### src/rtl/axi_write_sched.sv
// AXI write scheduler: round-robin AW arbiter whose grant order is queued so the W channel follows it.
// Define WSCHED_LAST_CHECK_EN to add the sticky w_last mismatch checker driving err_last.
module axi_write_sched #(
  parameter int NUM_MST   = 2,
  parameter int ORD_DEPTH = 4
) (
  input  logic                 CLK,
  input  logic                 nRST,
  input  logic [NUM_MST-1:0]   aw_valid,
  input  logic [NUM_MST*8-1:0] aw_len,
  input  logic                 aw_o_ready,
  output logic [NUM_MST-1:0]   aw_grant,
  output logic                 aw_o_valid,
  input  logic [NUM_MST-1:0]   w_valid,
  input  logic [NUM_MST-1:0]   w_last,
  input  logic                 w_o_ready,
  output logic [NUM_MST-1:0]   w_sel,
  output logic [NUM_MST-1:0]   w_ready,
  output logic                 w_o_valid,
  output logic                 w_o_last,
  output logic                 err_last
);
  localparam int IDX_W = (NUM_MST > 1) ? $clog2(NUM_MST) : 1;
  localparam int PTR_W = $clog2(ORD_DEPTH);
  localparam int CNT_W = PTR_W + 1;
  localparam logic [CNT_W-1:0] DEPTH_C  = CNT_W'(ORD_DEPTH);
  localparam logic [IDX_W-1:0] LAST_MST = IDX_W'(NUM_MST - 1);

  typedef enum logic {IDLE, GRANT} state_t;

  state_t             state_q;
  logic [NUM_MST-1:0] aw_grant_q;
  logic [IDX_W-1:0]   grant_idx_q;
  logic [IDX_W-1:0]   rr_ptr_q;

  logic [7:0]       len_arr [NUM_MST];
  logic [IDX_W-1:0] idx_mem [ORD_DEPTH];
  logic [7:0]       len_mem [ORD_DEPTH];
  logic [PTR_W-1:0] wr_ptr_q, wr_ptr_d;
  logic [PTR_W-1:0] rd_ptr_q, rd_ptr_d;
  logic [CNT_W-1:0] count_q, count_d;
  logic [7:0]       beat_cnt_q, beat_cnt_d;

  logic             arb_found;
  logic [IDX_W-1:0] arb_idx;
  logic [IDX_W-1:0] cand_idx;
  int               cand;
  logic             fifo_full, nonempty, push, pop, w_hs;
  logic [IDX_W-1:0] head_idx;
  logic [7:0]       head_len;

  genvar gi;
  generate
    for (gi = 0; gi < NUM_MST; gi++) begin : g_mst
      assign len_arr[gi] = aw_len[gi*8 +: 8];
      assign w_sel[gi]   = nonempty && (head_idx == IDX_W'(gi));
      assign w_ready[gi] = w_sel[gi] && w_o_ready;
    end
  endgenerate

  // First requester at or after rr_ptr, wrapping around the master list.
  always_comb begin
    arb_found = 1'b0;
    arb_idx   = '0;
    cand      = 0;
    cand_idx  = '0;
    for (int k = 0; k < NUM_MST; k++) begin
      cand = int'(rr_ptr_q) + k;
      if (cand >= NUM_MST) cand = cand - NUM_MST;
      cand_idx = IDX_W'(cand);
      if (!arb_found && aw_valid[cand_idx]) begin
        arb_found = 1'b1;
        arb_idx   = cand_idx;
      end
    end
  end

  assign nonempty   = (count_q != '0);
  assign fifo_full  = (count_q == DEPTH_C);
  assign head_idx   = idx_mem[rd_ptr_q];
  assign head_len   = len_mem[rd_ptr_q];
  assign w_o_valid  = nonempty && w_valid[head_idx];
  assign w_o_last   = nonempty && (beat_cnt_q == head_len);
  assign w_hs       = w_o_valid && w_o_ready;
  assign pop        = w_hs && w_o_last;
  assign push       = (state_q == GRANT) && aw_o_ready;
  assign aw_grant   = aw_grant_q;
  assign aw_o_valid = (state_q == GRANT);

  // Full check uses the registered count, so a same-cycle pop never frees a slot early.
  always_ff @(posedge CLK or negedge nRST) begin
    if (!nRST) begin
      state_q     <= IDLE;
      aw_grant_q  <= '0;
      grant_idx_q <= '0;
      rr_ptr_q    <= '0;
    end else begin
      case (state_q)
        IDLE: begin
          if (arb_found && !fifo_full) begin
            state_q     <= GRANT;
            aw_grant_q  <= NUM_MST'(1) << arb_idx;
            grant_idx_q <= arb_idx;
          end
        end
        GRANT: begin
          if (aw_o_ready) begin
            state_q    <= IDLE;
            aw_grant_q <= '0;
            rr_ptr_q   <= (grant_idx_q == LAST_MST) ? '0 : grant_idx_q + 1'b1;
          end
        end
        default: state_q <= IDLE;
      endcase
    end
  end

  always_comb begin
    wr_ptr_d   = wr_ptr_q;
    rd_ptr_d   = rd_ptr_q;
    count_d    = count_q;
    beat_cnt_d = beat_cnt_q;
    if (push) wr_ptr_d = wr_ptr_q + 1'b1;
    if (pop)  rd_ptr_d = rd_ptr_q + 1'b1;
    if (push && !pop)      count_d = count_q + 1'b1;
    else if (pop && !push) count_d = count_q - 1'b1;
    if (w_hs) beat_cnt_d = w_o_last ? 8'd0 : beat_cnt_q + 8'd1;
  end

  always_ff @(posedge CLK or negedge nRST) begin
    if (!nRST) begin
      wr_ptr_q   <= '0;
      rd_ptr_q   <= '0;
      count_q    <= '0;
      beat_cnt_q <= '0;
    end else begin
      wr_ptr_q   <= wr_ptr_d;
      rd_ptr_q   <= rd_ptr_d;
      count_q    <= count_d;
      beat_cnt_q <= beat_cnt_d;
    end
  end

  always_ff @(posedge CLK) begin
    if (push) begin
      idx_mem[wr_ptr_q] <= grant_idx_q;
      len_mem[wr_ptr_q] <= len_arr[grant_idx_q];
    end
  end

`ifdef WSCHED_LAST_CHECK_EN
  logic err_q;
  always_ff @(posedge CLK or negedge nRST) begin
    if (!nRST) begin
      err_q <= 1'b0;
    end else if (w_hs && (w_last[head_idx] != w_o_last)) begin
      err_q <= 1'b1;
    end
  end
  assign err_last = err_q;
`else
  logic unused_w_last;
  assign unused_w_last = ^w_last;
  assign err_last      = 1'b0;
`endif

endmodule

### config.mk
export PLATFORM = asap7
export DESIGN_NAME = axi_write_sched
export DESIGN_NICKNAME = d
export VERILOG_FILES = /design/src/rtl/axi_write_sched.sv
export SDC_FILE = /design/constraint.sdc
export NUM_CORES = 1
export LEC_CHECK = 0
export ABC_CLOCK_PERIOD_IN_PS = 430
export BUFFER_PORTS_ARGS = -buffer_cell BUFx2_ASAP7_75t_R
export CAP_MARGIN = 20
export CORE_MARGIN = 1
export CORE_UTILIZATION = 64
export CORNER = BC
export DETAILED_ROUTE_END_ITERATION = 7
export PLACE_DENSITY = 0.87
export SLEW_MARGIN = 10
export SYNTH_ARGS = -nofsm -noshare
export SYNTH_HDL_FRONTEND = slang
export SYNTH_SLANG_ARGS = --single-unit
### constraint.sdc
# times in ps, capacitances in fF
create_clock -name CLK -period 430 [get_ports CLK]
set_clock_uncertainty 20 [all_clocks]
set_input_delay 129 -clock CLK [delete_from_list [all_inputs] [get_ports CLK]]
set_output_delay 129 -clock CLK [all_outputs]
set_load 0.5 [all_outputs]
==> qor.csv, run 1 <==
metric;value;unit
run status;finished clean;
routed vias;2956;
ratio of cells with drive above 1 in the final layout;39.6;%
Max Freq;2.38;GHz
die height;10.3;um
grt ovf;0;
area share of fa/ha/maj cells after synthesis;0;%
unique cell type count in the Yosys netlist;34;
Pre-Repair DR Iteration Count;4;
Final GP Congestion;0.557;
Warnings, synthesis;1;
Register Area;18.1;um2
fin. max-slew vios;0;
worst setup margin;10.5;ps
setup_tns;0;ps
CP Launch Type;register;
# H-tree levels;2;
# hold bufs at CTS;0;
count leader, synth;NAND2x1;
asr flop ratio synth;35.7;%
sequential-to-total area share from yosys stat;40.9;%
Die ar.;106;um2
Cells after Synth;337;
Ant. Diodes;0;
CORE AREA;66.9;um2
die width;10.3;um
Final Util;73.0;%
Max VDD drop;4.03;mV
clock buffer depth;2;
Iter 0 DRT Violations;66;
vias in the first global route;2702;
Inserted Clock Buffers;5;
largest net degree at the start of global routing;37;
Root Driver;BUFx2;
P_leak;28.7;nW
Crit Path Max Fanout;8;
first-pass GRT wire length;1200;um
top_reg_cell synth;DFFHQNx1;
hold violation count in the final report;0;
CTS sink count;56;
Row Count;30;
Starting Density;66.1;%
multi-input logic area;22.9;um2
pre-CTS setup slack;46.8;ps
largest family of logic cells by synthesized area;simple AND/OR/NAND/NOR gates;
maxcap violations;0;
Hold WC Path Type;register to register;
Setup-failing EPs final;0;
Slew HR;60.9;%
synth cell count leaders;NAND2x1, OA21x2, DFFHQNx1;
PortBufs;32;
Critical Path AT;270;ps
WL per Instance;1.64;um
Clock Latency Late Sink;44;ps
Power Dens Cells;21200;nW/um2
Yosys top cell area share;23.7;%
clk slew on worst S/H paths;37;ps
CP required;281;ps
CP endpoint kind;output port;
DRT antenna net count;0;
WL final;729;um
Tmin final;419;ps
Compound-Gate Fraction of Synth Area;23.2;%
Total GRT Usage;8.36;%
xor/xnor share of the synthesized area;4.38;%
top post-synthesis cells by area;DFFHQNx1, DFFASRHQNx1, NAND2x1;
simple logic cell fraction of the synthesized area;24.1;%
TritonCTS clock tree;done;
WHS;25.5;ps
Final #Nets;409;
Mean Syn Cell Area;0.131;um2
P&R area growth vs syn;10.4;%
DRC;0;
synthesized area;44.3;um2
Synth area leader;DFFHQNx1;
Filler cells;372;
period utilization;97.6;%
Boundary Pins;36;
WS Path Type;register to output port;
hpwl dp;512;um
via/cell ratio;6.66;
Slew @ Worst Pin;125;ps
FF+latch count, synth;56;
RSZ-0062 raised after global routing;false;
## kinds of logic (layout without fill, tap and decap cells)
family | Yosys count | after routing
AOI/OAI and AO/OA | 97 | 97
xor gates and xnor gates | 12 | 12
buffers and inverters | 51 | 79
DFF | 56 | 56
other | 2 | 21
and+or+nand+nor | 119 | 119
## path summary, 6_finish.rpt
kind,startpoint,to,slack (ps),cells past startpoint
hold reg to reg,len_mem[1][4],len_mem[1][4],26,2
max in group asynchronous,nRST,rd_ptr_q[0],302,1
setup / recovery,rd_ptr_q[1],w_o_last,11,8
min in group asynchronous,nRST,wr_ptr_q[0],65,1
setup reg to reg,rd_ptr_q[1],count_q[2],111,9
hold / removal,len_mem[1][4],len_mem[1][4],26,2
## critical path: stages (launching register included)
cell         delay [ps]
DFFASRHQNx1          56
BUFx10               22
BUFx4f               17
OA211x2              24
OA33x2               20
AND5x1               30
AND4x2               26
AND2x2               17
BUFx2                13
## what timing repair did
action | 4_1_cts | 5_1_grt
setup buffers | 0 | 4
resized for setup | 3 | 3
endpoints found under the setup margin | 1 | 1
cloned | 0 | 2
pin swaps | 0 | 1
## routing by layer
| layer | vias up | track usage (%) | routed length [um] |
|---|---|---|---|
| M6 | 0 | 0 | 0 |
| M3 | 137 | 16.3 | 354 |
| M2 | 1618 | 19.9 | 299 |
| M4 | 19 | 2.47 | 60 |
| M7 | - | 0 | 0 |
| M5 | 0 | 1.95 | 15 |
| M1 | 1182 | - | - |
## flip-flops by register name, summed over array words and instances, names as in the netlist
| name | flops |
|---|---|
| aw_grant | 2 |
| aw_o_valid | 1 |
| len_mem | 32 |
| grant_idx_q | 1 |
| beat_cnt_q | 8 |
| rd_ptr_q | 2 |
| count_q | 3 |
| idx_mem | 4 |
| rr_ptr_q | 1 |
| wr_ptr_q | 2 |
## layout make-up
cell class,instances,area share (%)
Clock buffer,5,0.746
Clock inverter,3,0.388
Inverter,31,2.84
Multi-Input combinational cell,228,47.0
Sequential cell,56,37.0
Tap cell,60,3.58
Tie cell,21,1.88
Timing Repair Buffer,40,6.57
## metrics by stage
stage          std cells  power (mW)  area [um2]
5_1_grt              444        1.07        48.8
3_5_place_dp         430       0.957        47.5
6_report             444        1.04        48.8
4_1_cts              438        1.03        48.2
2_1_floorplan        356       0.906        45.1
3_3_place_gp         430       0.949        47.5
## cells in the final DEF, fill, tap and decap left out, types with 2 or more instances in the layout
cell,Yosys,final
BUFx3,2,4
AO21x1,22,21
OR2x2,5,5
BUFx2,14,37
DFFASRHQNx1,20,20
NOR2x1,4,4
INVx1,31,31
BUFx4,0,2
OA21x2,42,42
OA211x2,17,17
AOI21x1,3,3
OAI21x1,10,10
OR3x1,14,14
XOR2x2,3,3
INVx3,0,3
AND2x2,22,22
NAND2x1,57,56
DFFHQNx1,36,36
TIEHIx1,1,20
XNOR2x2,8,8
AND3x1,9,9
## report_power, final
| group | switching, mW | leakage, nW | total (mW) | internal, mW |
|---|---|---|---|---|
| clock network | 0.0623 | 0.332 | 0.0818 | 0.0195 |
| logic | 0.207 | 20.9 | 0.504 | 0.297 |
| registers | 0.0948 | 7.48 | 0.451 | 0.356 |
| total | 0.364 | 28.7 | 1.04 | 0.673 |
(Power assumes the default switching activity.)
==> run 2, diff against run 1 <==
--- a/config.mk
+++ b/config.mk
@@ -5,14 +5,14 @@
 export SDC_FILE = /design/constraint.sdc
 export NUM_CORES = 1
 export LEC_CHECK = 0
-export ABC_CLOCK_PERIOD_IN_PS = 430
+export ABC_CLOCK_PERIOD_IN_PS = 488
 export BUFFER_PORTS_ARGS = -buffer_cell BUFx2_ASAP7_75t_R
 export CAP_MARGIN = 20
 export CORE_MARGIN = 1
 export CORE_UTILIZATION = 64
 export CORNER = BC
 export DETAILED_ROUTE_END_ITERATION = 7
-export PLACE_DENSITY = 0.87
+export PLACE_DENSITY = 0.89
 export SLEW_MARGIN = 10
 export SYNTH_ARGS = -nofsm -noshare
 export SYNTH_HDL_FRONTEND = slang
==> constraint.sdc (replaced) <==
# times in ps, capacitances in fF
create_clock -name CLK -period 488 [get_ports CLK]
set_clock_uncertainty 20 [all_clocks]
set_input_delay 146.4 -clock CLK [delete_from_list [all_inputs] [get_ports CLK]]
set_output_delay 146.4 -clock CLK [all_outputs]
set_load 0.5 [all_outputs]
==> qor.csv, run 2 (synthesis gave the netlist of run 1 again) <==
metric;value;unit
run status;finished clean;
die height;10.3;um
Root Driver;BUFx2;
Hold WC Path Type;register to register;
Final #Nets;403;
Pre-Repair DR Iteration Count;2;
Row Count;30;
period utilization;97.6;%
Critical Path AT;310;ps
fin. max-slew vios;0;
first-pass GRT wire length;1190;um
sequential power share;42.8;%
maxcap violations;0;
largest net degree at the start of global routing;22;
hold violation count in the final report;0;
RSZ-0062 raised after global routing;false;
WP buf/inv;2;
P&R area growth vs syn;9.26;%
setup_tns;0;ps
delay-heaviest family, CP;flip-flops;
PortBufs;32;
Inserted Clock Buffers;5;
commonest non-fill, non-tap cell in the layout;NAND2x1;
WL final;718;um
Setup-failing EPs final;0;
WHS;25.3;ps
WL per Instance;1.64;um
Clock Latency Late Sink;45;ps
# hold bufs at CTS;0;
CP endpoint kind;output port;
most frequent cells in the layout;NAND2x1, OA21x2, BUFx2, DFFHQNx1, INVx1;
Filler cells;353;
Crit Path Max Fanout;16;
Iter 0 DRT Violations;67;
vias in the first global route;2698;
CP required;322;ps
Power Dens Cells;19300;nW/um2
Tot Pwr;0.932;mW
Register Area;18.1;um2
Die ar.;106;um2
CTS sink count;56;
Ant. Diodes;0;
Net Sw Power;0.322;mW
Slew @ Worst Pin;125;ps
DRC;0;
ratio of cells with drive above 1 in the final layout;37.8;%
die width;10.3;um
Top reg by flops;len_mem;
internal power;0.609;mW
DRT antenna net count;0;
TritonCTS clock tree;done;
Starting Density;66.1;%
Critical Path Max Stage Delay;86;ps
clk slew on worst S/H paths;35;ps
combinational power share;47.5;%
via/cell ratio;6.71;
Max VDD drop;4.00;mV
biggest regs;len_mem: 32 flops, beat_cnt_q: 8 flops, idx_mem: 4 flops;
max reg flops;32;
Max Freq;2.10;GHz
Final GP Congestion;0.568;
Post-CTS Setup Bufs;0;
Total GRT Usage;8.41;%
grt ovf;0;
CP max-delay cell;DFFASRHQNx1;
Clk pwr share;9.7;%
Switching Share;34.6;%
WS Path Type;register to output port;
# H-tree levels;2;
multi-input logic area;22.9;um2
hpwl dp;541;um
CP Launch Type;register;
Boundary Pins;36;
CORE AREA;66.9;um2
clock buffer depth;2;
P_leak;28.1;nW
worst-path cell chain;INVx1, AO21x1, AOI21x1, AND5x1, AND4x1, AND2x2, BUFx2;
Tmin final;476;ps
post_cts resized;0;
Slew HR;61.0;%
routed vias;2941;
## run 2: changes by cell type in the layout (fill, tap and decap cells not counted), sizes merged
| cell | change |
|---|---|
| INV | -2 |
| BUF | -4 |
## run 2: area by class of cell
type	instances	area share, %
Multi-Input combinational cell	228	47.3
Tap cell	60	3.62
Sequential cell	56	37.4
Inverter	31	2.80
Timing Repair Buffer	34	5.31
Tie cell	21	1.90
Clock inverter	1	0.211
Clock buffer	7	1.48
## run 2: power by group through the flow
stage	Combinational, mW	Sequential, mW	Clock [mW]
CTS	0.442	0.398	0.0915
floorplan	0.414	0.384	0
detailed placement	0.441	0.405	0
global route	0.461	0.404	0.0953
finish	0.442	0.398	0.0908
global placement	0.434	0.403	0
## run 2: per-stage QoR
stage	instance area [um2]	setup slack, ps	instances	utilization [%]
5_1_grt	48.3	1.44	438	72.2
3_5_place_dp	47.5	64.7	430	71.0
3_3_place_gp	47.5	66.3	430	71.0
2_1_floorplan	45.1	127	356	-
6_report	48.3	11.6	438	72.2
4_1_cts	48.3	12.1	438	72.2
## run 2: final timing paths
kind	start	endpoint	slack (ps)	cells past startpoint
worst max register to register	rd_ptr_q[1]	count_q[2]	143	8
worst min-delay path	len_mem[1][1]	len_mem[1][1]	25	2
min in group asynchronous	nRST	aw_grant[0]	81	1
worst min register to register	len_mem[1][1]	len_mem[1][1]	25	2
worst max-delay path	rd_ptr_q[1]	w_o_last	12	7
max in group asynchronous	nRST	beat_cnt_q[4]	344	1
## run 2: routing by layer
layer  GRT usage (%)  routed length [um]
M2              19.4                 282
M3              17.0                 360
M4              2.17                  56
M5              2.26                  18
M6                 0                   0
M7                 0                   0
## run 2: worst min-delay path: stages (launching register included)
cell and delay [ps]:
DFFHQNx1 42, NAND2x1 7, OA21x2 11
==> run 3, diff against run 2 <==
--- a/config.mk
+++ b/config.mk
@@ -9,10 +9,11 @@
 export BUFFER_PORTS_ARGS = -buffer_cell BUFx2_ASAP7_75t_R
 export CAP_MARGIN = 20
 export CORE_MARGIN = 1
-export CORE_UTILIZATION = 64
+export CORE_UTILIZATION = 65
 export CORNER = BC
+export CTS_BUF_LIST = BUFx8_ASAP7_75t_R
 export DETAILED_ROUTE_END_ITERATION = 7
-export PLACE_DENSITY = 0.89
+export PLACE_DENSITY = 0.9
 export SLEW_MARGIN = 10
 export SYNTH_ARGS = -nofsm -noshare
 export SYNTH_HDL_FRONTEND = slang
==> qor.csv, run 3 (synthesis gave the netlist of run 1 again) <==
metric;value;unit
Max VDD drop;4.88;mV
max reg flops;32;
Die ar.;105;um2
largest net degree at the start of global routing;37;
Top reg by flops;len_mem;
hold depth;2;
die width;10.3;um
post_cts resized;0;
first-pass GRT wire length;1200;um
Tmin final;464;ps
P&R area growth vs syn;9.85;%
M3 wire length;361;um
Power Dens Cells;19600;nW/um2
M2 Routed Length;273;um
clk slew on worst S/H paths;16;ps
setup_tns;0;ps
WL final;723;um
fin. max-slew vios;0;
Iter 0 DRT Violations;83;
Clock Latency Late Sink;39;ps
CTS sink count;56;
Max Freq;2.16;GHz
WL per Instance;1.65;um
P_leak;28.3;nW
min-delay src;len_mem[3][4];
Crit Path Max Fanout;36;
CP endpoint kind;output port;
Final #Nets;403;
worst reg-to-reg setup slack;147;ps
Starting Density;66.6;%
Critical Path AT;298;ps
WS Path Type;register to output port;
RSZ-0062 raised after global routing;false;
clock buffer depth;2;
Final GP Congestion;0.561;
vias in the first global route;2748;
Pre-Repair DR Iteration Count;3;
Total GRT Usage;8.93;%
ratio of cells with drive above 1 in the final layout;37.3;%
CP Launch Type;register;
Row Count;30;
M4 WL post-DR;70;um
Hold Path Sink;len_mem[3][4];
period utilization;95.1;%
run status;finished clean;
maxcap violations;0;
hpwl dp;526;um
TritonCTS clock tree;done;
via/cell ratio;6.71;
Boundary Pins;36;
DRT antenna net count;0;
Post-CTS Setup Bufs;0;
PortBufs;32;
CP required;322;ps
Area after DPL;47.5;um2
CORE AREA;66.5;um2
worst reg2reg endpoint;count_q[2];
Slew @ Worst Pin;125;ps
Crit Reg-Reg Startpoint;rd_ptr_q[1];
# H-tree levels;2;
biggest regs;len_mem: 32 flops, beat_cnt_q: 8 flops, idx_mem: 4 flops;
Slew HR;60.8;%
post-route cell area;48.6;um2
Setup-failing EPs final;0;
Hold WC Path Type;register to register;
Ant. Diodes;0;
grt ovf;0;
commonest non-fill, non-tap cell in the layout;NAND2x1;
hold violation count in the final report;0;
die height;10.3;um
most frequent cells in the layout;NAND2x1, OA21x2, DFFHQNx1, INVx1, BUFx2;
FF-to-FF path depth;9;
routed vias;2938;
Inserted Clock Buffers;5;
Root Driver;BUFx8;
DRC;0;
# hold bufs at CTS;0;
==> run 3: cell types whose count changed in the layout (fill, tap and decap cells not counted), sizes merged <==
| cell | change |
|---|---|
| INV | +1 |
| BUF | -1 |
==> run 3: metal layers <==
layer | global-route usage (%) | up-vias | part of all wire [%]
M7 | 0 | - | 0
M6 | 0 | 0 | 0
M5 | 2.20 | 0 | 2.5
M4 | 2.79 | 21 | 9.7
M3 | 18.2 | 154 | 50
M2 | 20.3 | 1592 | 38
M1 | - | 1171 | -
==> run 3: worst max-delay path by stage <==
stage,endpoint,start,cells after the start
5_1_grt,w_o_last,rd_ptr_q[1],8
2_1_floorplan,w_o_last,rd_ptr_q[1],8
4_1_cts,w_o_last,rd_ptr_q[1],8
6_report,w_o_last,rd_ptr_q[1],8
3_5_place_dp,w_o_last,rd_ptr_q[1],8
3_3_place_gp,w_o_last,rd_ptr_q[1],8
==> run 3: area by class of cell <==
type / instances / area [um2]
multi-input combinational: 228 / 22.9
tap: 60 / 1.75
tie: 21 / 0.919
clock buffer: 6 / 1.05
timing repair buffer: 34 / 2.51
clock inverter: 2 / 0.0875
fill: 346 / 17.9
inverter: 31 / 1.36
sequential: 56 / 18.1
==> run 3: metrics by stage <==
stage	total power [mW]	instances	hold slack [ps]	setup slack [ps]	utilization [%]
final	0.953	438	24.6	24.0	73.1
after global routing	0.980	438	25.6	17.3	73.1
after CTS	0.952	438	24.8	27.4	73.1
after detailed placement	0.845	430	24.2	70.7	71.4
after global placement	0.836	430	23.9	70.8	71.4
after floorplan	0.798	356	22.6	127	-
==> run 3: power by group <==
| group | internal (mW) | switching (mW) |
|---|---|---|
| clock | 0.0568 | 0.0533 |
| sequential | 0.315 | 0.0844 |
| combinational | 0.260 | 0.183 |
==> run 3: critical path, stage by stage (launching register included) <==
cell	delay (ps)
DFFASRHQNx1	41
BUFx3	37
INVx1	39
AO21x1	29
AOI21x1	9
AND5x1	28
AND4x1	34
AND2x2	21
BUFx2	13
